## src/rtl/parity_rr_sched.sv

```systemverilog
// Round-robin frame scheduler: grants one requester at a time and streams its frame LSB-first
// through an odd/even ones/zeros tracker. Define PSCHED_FIXED_PRIO_EN for fixed lowest-index priority.
module parity_rr_sched #(
  parameter int NREQ  = 4,
  parameter int WIDTH = 8
) (
  input  logic                     clk,
  input  logic                     reset,
  input  logic [NREQ-1:0]          req,
  input  logic [NREQ*WIDTH-1:0]    data_in,
  input  logic [$clog2(WIDTH+1)-1:0] frame_len,
  output logic [NREQ-1:0]          grant,
  output logic                     busy,
  output logic                     bit_out,
  output logic                     bit_valid,
  output logic                     done,
  output logic [1:0]               result_state,
  output logic                     result
);

  // state  | meaning
  // IDLE   | waiting for any req; arbiter picks the winner
  // LOAD   | grant driven; winner's word, length and cleared tracker latched
  // SHIFT  | one frame bit per cycle into the tracker, L cycles
  // REPORT | done pulse with final tracker; pointer advances past winner

  localparam int LW = $clog2(WIDTH + 1);
  localparam int IW = (NREQ > 1) ? $clog2(NREQ) : 1;

  typedef enum logic [1:0] {IDLE, LOAD, SHIFT, REPORT} state_t;

  state_t            state, state_nxt;
  logic [IW-1:0]     win;
  logic [IW-1:0]     ptr;
  logic [IW-1:0]     pick;
  logic [IW-1:0]     ptr_nxt;
  logic [WIDTH-1:0]  sreg;
  logic [WIDTH-1:0]  slice;
  logic [LW-1:0]     cnt;
  logic [LW-1:0]     eff_len;
  logic [1:0]        tracker;

  // Search starts at ptr and wraps; first asserted req wins.
  always_comb begin
    logic [IW:0] sum;
    logic        hit;
    pick = '0;
    hit  = 1'b0;
    sum  = '0;
    for (int i = 0; i < NREQ; i++) begin
      sum = {1'b0, ptr} + (IW+1)'(i);
      if (sum >= (IW+1)'(NREQ))
        sum = sum - (IW+1)'(NREQ);
      if (!hit && req[sum[IW-1:0]]) begin
        hit  = 1'b1;
        pick = sum[IW-1:0];
      end
    end
  end

  always_comb begin
    slice = '0;
    for (int i = 0; i < NREQ; i++)
      if (win == IW'(i))
        slice = data_in[i*WIDTH +: WIDTH];
  end

  always_comb begin
    if (frame_len == '0 || frame_len > LW'(WIDTH))
      eff_len = LW'(WIDTH);
    else
      eff_len = frame_len;
  end

  always_comb begin
`ifdef PSCHED_FIXED_PRIO_EN
    ptr_nxt = '0;
`else
    if (win == IW'(NREQ - 1))
      ptr_nxt = '0;
    else
      ptr_nxt = win + IW'(1);
`endif
  end

  always_ff @(posedge clk) begin
    if (reset)
      state <= IDLE;
    else
      state <= state_nxt;
  end

  always_comb begin
    state_nxt = state;
    case (state)
      IDLE:    if (|req) state_nxt = LOAD;
      LOAD:    state_nxt = SHIFT;
      SHIFT:   if (cnt == LW'(1)) state_nxt = REPORT;
      REPORT:  state_nxt = IDLE;
      default: state_nxt = IDLE;
    endcase
  end

  always_ff @(posedge clk) begin
    if (reset) begin
      win     <= '0;
      ptr     <= '0;
      sreg    <= '0;
      cnt     <= '0;
      tracker <= 2'b00;
    end else begin
      case (state)
        IDLE: begin
          if (|req)
            win <= pick;
        end
        LOAD: begin
          sreg    <= slice;
          cnt     <= eff_len;
          tracker <= 2'b00;
        end
        SHIFT: begin
          sreg <= sreg >> 1;
          cnt  <= cnt - LW'(1);
          // tracker = {zeros_odd, ones_odd}
          if (sreg[0])
            tracker[0] <= ~tracker[0];
          else
            tracker[1] <= ~tracker[1];
        end
        REPORT: begin
          ptr <= ptr_nxt;
        end
        default: ;
      endcase
    end
  end

  always_comb begin
    busy         = (state != IDLE);
    bit_valid    = (state == SHIFT);
    done         = (state == REPORT);
    bit_out      = bit_valid & sreg[0];
    grant        = busy ? (NREQ'(1) << win) : '0;
    result_state = tracker;
    result       = done & (tracker == 2'b00);
  end

endmodule

```

## config.mk

```make
export PLATFORM = ihp-sg13g2
export DESIGN_NAME = parity_rr_sched
export DESIGN_NICKNAME = d
export VERILOG_FILES = /design/src/rtl/parity_rr_sched.sv
export SDC_FILE = /design/constraint.sdc
export NUM_CORES = 1
export LEC_CHECK = 0
export BUFFER_PORTS_ARGS = -buffer_cell sg13g2_buf_1
export CAP_MARGIN = 10
export CORE_MARGIN = 22
export CORE_UTILIZATION = 57
export CTS_CLUSTER_DIAMETER = 120
export DETAILED_ROUTE_END_ITERATION = 10
export PLACE_DENSITY_LB_ADDON = 0.2
export SLEW_MARGIN = 20
export SYNTH_ARGS = -nofsm -noshare
export SYNTH_HDL_FRONTEND = slang
export SYNTH_SLANG_ARGS = --single-unit
```

## constraint.sdc

```tcl
create_clock -name clk -period 2 [get_ports clk]
set_input_delay 0.3 -clock clk [delete_from_list [all_inputs] [get_ports clk]]
set_output_delay 0.3 -clock clk [all_outputs]
set_load 0.01 [all_outputs]
```

Word level (Yosys, flattened, before mapping)
Cells that the tools add are included.
{ "word_totals": {"input_bits": 42, "ff_bits": 20, "out_inout_bits": 11} }
{ "classes": {"muxes": 34, "order_cmp": 9, "eq_ne": 11, "n_reduce_logical": 18, "addsub": 9, "shift": 1, "bitwise": 4} }
{ "op_table": {"columns": ["cell", "count"], "rows": [
  ["$mux 8", 4],
  ["$mux 2", 11],
  ["$pmux 8 s2", 1],
  ["$lt 2x3->1 const B", 4],
  ["$ge 3x3->1 const B", 3],
  ["$mux 1", 9],
  ["$bmux 1 s2", 4],
  ["$eq 2x2->1 const B", 4],
  ["$mux 4", 2],
  ["$pmux 2 s4", 1],
  ["$pmux 4 s2", 1],
  ["$reduce_and 2->1", 4],
  ["$sub 2x1->2 const B", 4],
  ["$add 2x2->3 const B", 2],
  ["$logic_not 2->1", 3],
  ["$eq 2x1->1 const B", 2],
  ["$eq 4x1->1 const B", 1],
  ["$gt 4x4->1 const B", 1],
  ["$logic_not 4->1", 1],
  ["$ne 2x1->1 const B", 2],
  ["$ne 2x2->1 const B", 2],
  ["$pmux 2 s2", 1],
  ["$reduce_bool 2->1", 2],
  ["$reduce_or 4->1", 1],
  ["10 further kinds", 16]
]} }

Logic depth before layout (Yosys ltp)
Gate-level depths: netlist (run 1).
{ "depth": {"ltp_word": 14, "depth_mapped": 6, "mapped_depth_nobuf": 4} }

Worst setup path after synthesis (run 1)
OpenSTA, ideal clock, no wires.
{ "synth_timing": {"kind": "register to output", "startpoint": "reg state[1]", "endpoint": "out bit_out", "n_path_buf": 2, "path_stages_with_launch": 5, "slack_ns": 1.094, "required_ns": 1.700, "arrival_ns": 0.606, "path_cell_list": "dfrbpq_1 buf_2 buf_2 nand2_1 nor2_1"} }
{ "synth_between": {"elab_chain_len": 2} }
{ "synth_rtl": {"columns": ["item", "line", "rtl"], "rows": [
  ["from (decl)", "32", "state_t state, state_nxt;"],
  ["from (signal assigned)", "90", "state <= state_nxt;"],
  ["$eq 2x2->1", "141", "bit_valid = (state == SHIFT);"],
  ["$and 1x1->1", "143", "bit_out = bit_valid & sreg[0];"],
  ["to (decl)", "14", "output logic bit_out,"]
]} }
Every way passes these cells.

Worst setup path in the final report (run 1)
{ "layout_timing": {"startpoint": "reg state[0]", "endpoint": "out result"} }
{ "layout_between": {"elab_chain_len": 2} }
{ "layout_rtl": {"columns": ["item", "line", "rtl"], "rows": [
  ["$eq 2x2->1", "142", "done = (state == REPORT);"],
  ["$and 1x1->1", "146", "result = done & (tracker == 2'b00);"],
  ["to (decl)", "18", "output logic result"]
]} }
Every way passes these cells.

==> impl_metrics.ini, run 1 <==
[logic_synthesis]
yosys-top-cells-count = nor2_1, a21oi_1, dfrbpq_1, nand2_1
yosys_warnings = 1
postSynthAreaPerCell_sq_um = 16.0
netlist_area_sq_um = 2740
yosys_register_bits = 20
synth_most_common_cell = nor2_1
yosysUniqueCellTypes = 31
synth_flop_cell = dfrbpq_1
yosys.area.top_type = dfrbpq_1
synthCells = 171
synth_top_cell_area_share_pct = 35.8
seq_area_frac_synth_pct = 35.8
synth.top_cells.by_area = dfrbpq_1, mux4_1, a21oi_1

[global_route]
grt_pass1_wl_um = 9580
grtUsageTotal_pct = 6.92
overflow = 0
antenna_found_initial = 0
grt_start_max_net_pins = 9
grt_pass1_vias = 1422

[power_and_ir_drop]
peakVddDrop_mv = 1.91
p_comb_share_pct = 25.2
swShare_pct = 24.0
finalPower_w = 0.00102
power_density_nw_per_um2 = 321
pwr-share-clk_pct = 13.2
p_switching_w = 0.000244
power_frac_seq_pct = 61.5
internal-power_w = 0.000772
leakage_nw = 105

[sta]
min_period_ps = 1360
fmax_mhz = 738
slew_headroom_pct = 86.8
slew_viol_final = 0
drv_fanout = 0
rsz0062_at_grt = false
setup_viol_count_final = 0
tightest_slew_ps = 330
skew_ps = 7.89
finalCritPeriodShare_pct = 67.8
hold_viol = 0
fin_tns_setup_ps = 0

[min_path]
hold_class = flip-flop to flip-flop

[cells_and_area]
syn_to_final_growth_pct = 15.6
fin_nets = 293
antennaDiodeCount = 0
fin_cells = 249
drive_above_1_share_pct = 3.61

[floorplanning]
n_tap_cell = 0
fp.dieArea_sq_um = 12800
die_y_um = 113
coreArea_sq_um = 4700
die_x_um = 113
num_io_pins = 53
start_util_pct = 58.3
core.rowCount = 18

[worst_setup_path]
crit_path_end_kind = output port
start_kind = flip-flop
cp_max_fo = 8
worstPathArrival_ps = 1060
required_ps = 1700
path_class = flip-flop to output port

[clock_network]
cts_max_level = 2
path_clk_slew_ps = 60
post_cts.repair.setup_buffers = 0
clk_path_buf_depth = 2
clk_latency_ps = 200
holdBufCountCts = 0
cts_tree = built
cts_root_buffer = buf_2
cts-resized-gates = 0
cts_buffers = 5
clock_sinks = 20

[placed_design]
dpl.cell_count = 244
portBuffers = 52
dpl.hpwl_um = 5090
gp_congestion = 0.565

[route]
drtPass1Iterations = 4
vias = 1504
routed_via_density = 6.04
drt_wl_total_um = 6130
dr_wl_metal3_um = 2220
metal4WireLength_um = 205
drc = 0
wl_metal2_um = 3710
drt-initial-drc-count = 140
wl_per_cell_um = 24.6
ant_nets = 0

[status]
outcome = finished, final reports clean

[run]
maxCapViolCount = 0
==> state kept, by name, indices dropped and copies added (netlist names) <==
name          count
cnt               4
state             2
sreg              8
win               2
ptr               2
result_state      2
==> metrics by stage <==
stage	hold slack (ps)	instance area (sq um)	utilization, %	setup slack (ps)
2_1_floorplan	279	2880	-	1090
3_3_place_gp	294	3120	66.4	859
3_5_place_dp	297	3120	66.4	797
4_1_cts	312	3170	67.3	634
5_1_grt	310	3170	67.3	530
6_report	311	3170	67.3	644
==> cell type report <==
cell class	count	area, sq um
inverter	9	49.0
tie	20	145
sequential	20	980
multi-input combinational	128	1460
clock buffer	5	45.4
timing repair buffer	67	486
fill	254	1540
==> power groups by stage <==
stage	combinational (W)	clock, W	sequential [W]
after floorplan	0.000214	0	0.000625
after global placement	0.000244	0	0.000633
after detailed placement	0.000253	0	0.000634
after CTS	0.000255	0.000142	0.000624
after global routing	0.000282	0.000155	0.000628
final	0.000256	0.000134	0.000625
==> layout by cell type, fill, tap and decap left out, drive strengths merged, types with 9 or more instances in the layout <==
master	count
a21oi	22
nor2b	12
buf	72
nor3	11
nand2	13
inv	9
a221oi	12
dfrbpq	20
tiehi	20
nor2	23
==> worst paths after layout <==
check | from | slack (ps) | cells past startpoint | to
max reg2reg | state[1]$_SDFFE_PP0P_ | 760 | 6 | sreg[2]$_SDFFE_PP0P_
max | state[0]$_SDFFE_PP0P_ | 640 | 4 | result
min reg2reg | ptr[1]$_SDFFE_PP0P_ | 310 | 2 | ptr[1]$_SDFFE_PP0P_
min | ptr[1]$_SDFFE_PP0P_ | 310 | 2 | ptr[1]$_SDFFE_PP0P_
==> cells by family after synthesis <==
| logic type | share of synthesized area (%) |
|---|---|
| AND/OR/NAND/NOR | 24.6 |
| AO/OA/AOI/OAI | 16.0 |
| buffers and inverters | 10.7 |
| flip-flops | 35.8 |
| multiplexers | 11.1 |
| XOR/XNOR | 1.59 |
| other | 0.265 |
==> worst max-delay path, stage by stage, from the launching register on <==
cell and delay (ps):
dfrbpq_1 230, buf_1 180, nand2_1 210, nor3_1 120
buf_1 120
==> routing by layer <==
metal	vias up	part of all wire [%]	global-route usage [%]
Metal1	769	-	-
Metal2	694	60	20.6
Metal3	41	36	8.73
Metal4	0	3.3	0
Metal5	-	0	0
Note: power is estimated with default switching activity, not from simulation.
==> inputs of run 2 (changes only) <==
--- a/config.mk
+++ b/config.mk
@@ -8,7 +8,7 @@
 export BUFFER_PORTS_ARGS = -buffer_cell sg13g2_buf_1
 export CAP_MARGIN = 10
 export CORE_MARGIN = 22
-export CORE_UTILIZATION = 57
+export CORE_UTILIZATION = 53
 export CTS_CLUSTER_DIAMETER = 120
 export DETAILED_ROUTE_END_ITERATION = 10
 export PLACE_DENSITY_LB_ADDON = 0.2
==> constraint.sdc (replaced) <==
create_clock -name clk -period 1.26 [get_ports clk]
set_input_delay 0.189 -clock clk [delete_from_list [all_inputs] [get_ports clk]]
set_output_delay 0.189 -clock clk [all_outputs]
set_load 0.01 [all_outputs]
==> impl_metrics.ini, run 2 (synthesis gave the netlist of run 1 again) <==
[floorplanning]
coreArea_sq_um = 4870
core.rowCount = 18
die_y_um = 116
die_x_um = 116
fp.dieArea_sq_um = 13400
start_util_pct = 56.3
num_io_pins = 53
n_tap_cell = 0

[clock_network]
cts_max_level = 2
cts_tree = built
cts_buffers = 5
clk_latency_ps = 190
path_clk_slew_ps = 40
cts_root_buffer = buf_4
post_cts.repair.setup_buffers = 0
clock_sinks = 20
clk_path_buf_depth = 2

[global_route]
grt_pass1_vias = 1511
overflow = 0
antenna_found_initial = 0
grtUsageTotal_pct = 6.39
grt_start_max_net_pins = 9
grt_pass1_wl_um = 9710

[route]
wl_per_cell_um = 23.6
drc = 0
drt-initial-drc-count = 150
routed_via_density = 5.90
wl_metal2_um = 3200
drtPass1Iterations = 4
dr_wl_metal3_um = 2460
drt_wl_total_um = 5880
metal4WireLength_um = 225
ant_nets = 0
vias = 1470

[sta]
hold_viol = 0
finalCritPeriodShare_pct = 87.4
setup_viol_count_final = 0
slew_viol_final = 0
fmax_mhz = 908
rsz0062_at_grt = false
slew_headroom_pct = 90.5
min_period_ps = 1100
tightest_slew_ps = 239
skew_ps = 5.47
drv_fanout = 0
fin_tns_setup_ps = 0
fin_ws_ps = 158

[worst_setup_path]
cp_max_fo = 7
worstPathCellList = buf_2, nor2_2, inv_1, nand2_1, nor2_1, buf_1
critPathTopFamily = buffers and inverters
crit_buf_inv = 3
path_class = flip-flop to output port
crit_path_end_kind = output port
slowest_stage = dfrbpq_1
worstPathArrival_ps = 910
cpPeakStageDelay_ps = 210
start_kind = flip-flop
required_ps = 1070

[run]
maxCapViolCount = 0

[placed_design]
portBuffers = 52
dpl.hpwl_um = 5010
gp_congestion = 0.564
pre_cts_ws_ps = 249
placed_area_sq_um = 3130

[cells_and_area]
antennaDiodeCount = 0
regMostFlops = sreg
syn_to_final_growth_pct = 16.9
largest_register_ffs = 8
mostFrequentLayoutCells = buf_1, nor2_1, a21oi_1
design_area_sq_um = 3200
multi_input_comb_area_sq_um = 1460
drive_above_1_share_pct = 4.42
regArea_sq_um = 980
fillers = 248
final_common_cell = buf_1
fin_nets = 293
reg_top3 = sreg: 8 flops, cnt: 4 flops

[power_and_ir_drop]
peakVddDrop_mv = 3.51
power_density_nw_per_um2 = 526
leakage_nw = 118
finalPower_w = 0.00169

[min_path]
hold_class = primary input to flip-flop

[status]
outcome = finished, final reports clean
[run 2: routing by layer]
layer   share of wire (%)  up-vias  track usage [%]
Metal4                3.8        0                0
Metal5                  0        -                0
Metal3                 42       47             9.54
Metal2                 54      651             17.0
Metal1                  -      772                -
[run 2: path summary, 6_finish.rpt]
| kind | startpoint | end | slack, ps | depth (start not counted) |
|---|---|---|---|---|
| hold reg to reg | sreg[7]$_SDFFE_PP0P_ | sreg[7]$_SDFFE_PP0P_ | 320 | 2 |
| setup reg to reg | win[1]$_SDFFE_PP0P_ | sreg[1]$_SDFFE_PP0P_ | 250 | 4 |
| setup / recovery | state[1]$_SDFFE_PP0P_ | grant[1] | 160 | 6 |
| hold / removal | reset | cnt[1]$_SDFFE_PP0P_ | 200 | 2 |
[run 2: what timing repair did]
action                                  CTS  global route
hold endpoints to repair                  0             0
gates resized for setup                   0             1
endpoints found under the setup margin    0             2
hold buffers                              0             0
[run 2: power breakdown]
| group | internal, W | switching (W) |
|---|---|---|
| combinational | 0.000197 | 0.000203 |
| sequential | 0.000955 | 0.0000446 |
| clock | 0.000146 | 0.000140 |
[run 2: final cells by class]
class | instances | share of cell area (%)
Timing Repair Buffer | 67 | 15.5
Tie cell | 20 | 4.53
Multi-Input combinational cell | 128 | 45.6
Sequential cell | 20 | 30.6
Clock buffer | 5 | 2.27
Inverter | 9 | 1.53
[run 2: metrics by stage]
step | hold WS [ps] | cells | util [%]
6_report | 202 | 249 | 65.8
5_1_grt | 206 | 249 | 65.8
4_1_cts | 198 | 249 | 65.8
3_5_place_dp | 300 | 244 | 64.3
3_3_place_gp | 308 | 244 | 64.3
2_1_floorplan | 279 | 190 | -
==> inputs of run 3 (changes only) <==
==> constraint.sdc (replaced) <==
create_clock -name clk -period 1.26 [get_ports clk]
set_input_delay 0.189 -clock clk [delete_from_list [all_inputs] [get_ports clk]]
set_output_delay 0.189 -clock clk [all_outputs]
set_load 0.005 [all_outputs]
==> impl_metrics.ini, run 3 (synthesis gave the netlist of run 1 again) <==
[sta]
fmax_mhz = 863
skew_ps = 7.97
hold_viol = 0
rsz0062_at_grt = false
setup_viol_count_final = 0
whs_ps = 223
min_period_ps = 1160
slew_headroom_pct = 89.6
tightest_slew_ps = 260
slew_viol_final = 0
drv_fanout = 0
fin_tns_setup_ps = 0
finalCritPeriodShare_pct = 92.0

[cells_and_area]
reg_top3 = sreg: 8 flops, cnt: 4 flops
regMostFlops = sreg
fillers = 255
mostFrequentLayoutCells = buf_1, nor2_1, a21oi_1
drive_above_1_share_pct = 4.42
final_common_cell = buf_1
antennaDiodeCount = 0
regArea_sq_um = 980
syn_to_final_growth_pct = 16.7
fin_nets = 293
multi_input_comb_area_sq_um = 1460
largest_register_ffs = 8

[route]
drtPass1Iterations = 4
ant_nets = 0
drc = 0
routed_via_density = 5.84
vias = 1453
drt-initial-drc-count = 81
drt_wl_total_um = 6010
wl_per_cell_um = 24.1

[clock_network]
cts_buffers = 5
post_cts.repair.setup_buffers = 0
path_clk_slew_ps = 50
clk_latency_ps = 190
clock_sinks = 20
cts_root_buffer = buf_4
holdBufCountCts = 0
cts_max_level = 2
cts_tree = built
clk_path_buf_depth = 2
cts-resized-gates = 0

[worst_setup_path]
rr_worst_depth = 5
worstPathCellList = buf_2, nand2_1, nor2_1, buf_1
slowest_stage = dfrbpq_1
worstPathArrival_ps = 970
path_class = flip-flop to output port
critPathTopFamily = flip-flops
cpPeakStageDelay_ps = 350
r2r-end = sreg[6]$_SDFFE_PP0P_
r2r_setup_slack_ps = 150
crit_path_end_kind = output port
required_ps = 1070
start_kind = flip-flop
worstReg2RegStart = state[0]$_SDFFE_PP0P_
cp_max_fo = 8
crit_buf_inv = 2

[global_route]
overflow = 0
antenna_found_initial = 0
grt_pass1_vias = 1485
grt_pass1_wl_um = 9300
grtUsageTotal_pct = 6.22
grt_start_max_net_pins = 9

[placed_design]
dpl.hpwl_um = 5070
portBuffers = 52
gp_congestion = 0.568

[floorplanning]
n_tap_cell = 0
coreArea_sq_um = 4870
die_x_um = 116
fp.dieArea_sq_um = 13400
num_io_pins = 53
start_util_pct = 56.3
core.rowCount = 18
die_y_um = 116

[run]
maxCapViolCount = 0

[power_and_ir_drop]
power_density_nw_per_um2 = 528
leakage_nw = 116
peakVddDrop_mv = 2.80

[min_path]
hold_class = primary input to flip-flop
worstHoldStart = reset
hold_depth = 2
hold_end = win[0]$_SDFFE_PP0P_

[status]
outcome = finished, final reports clean
## run 3: cell count changes in the layout (fill, tap and decap cells not counted)
cell   change
buf_2      +1
buf_4      -1
## run 3: power by group
group | switching, W | internal [W]
clock network | 0.000148 | 0.000146
registers | 0.0000505 | 0.000955
logic | 0.000195 | 0.000195
total | 0.000393 | 0.00130
## run 3: worst max-delay path by stage
stage          slack [ps]                   end                  start  cells after the start
5_1_grt                20              grant[3]    win[0]$_SDFFE_PP0P_                      4
6_report              100              grant[3]    win[0]$_SDFFE_PP0P_                      4
3_3_place_gp          270  sreg[5]$_SDFFE_PP0P_  state[0]$_SDFFE_PP0P_                      5
3_5_place_dp          190  sreg[6]$_SDFFE_PP0P_  state[0]$_SDFFE_PP0P_                      5
4_1_cts                90              grant[1]    win[0]$_SDFFE_PP0P_                      4
2_1_floorplan         420  sreg[5]$_SDFFE_PP0P_    win[0]$_SDFFE_PP0P_                      5
## run 3: layout make-up
| class | count | share of cell area (%) |
|---|---|---|
| clock buffer | 5 | 2.27 |
| inverter | 9 | 1.53 |
| multi-input combinational | 128 | 45.7 |
| sequential | 20 | 30.6 |
| tie | 20 | 4.54 |
| timing repair buffer | 67 | 15.3 |
## run 3: stage by stage
stage / total power, W / util (%) / area [sq um] / worst slack (ps) / instances
after global routing: 0.00177 / 65.7 / 3200 / 24.4 / 249
after detailed placement: 0.00140 / 64.2 / 3120 / 186 / 244
after floorplan: 0.00133 / - / 2880 / 423 / 190
final: 0.00169 / 65.7 / 3200 / 101 / 249
after global placement: 0.00138 / 64.2 / 3120 / 273 / 244
after CTS: 0.00169 / 65.7 / 3200 / 89.6 / 249
## run 3: routing by layer
| layer | vias to the layer above | routed length [um] | GRT usage (%) | share of wire [%] |
|---|---|---|---|---|
| Metal5 | - | 0 | 0 | 0 |
| Metal2 | 643 | 3230 | 15.8 | 54 |
| Metal4 | 0 | 248 | 0.488 | 4.1 |
| Metal1 | 770 | - | - | - |
| Metal3 | 40 | 2540 | 9.40 | 42 |
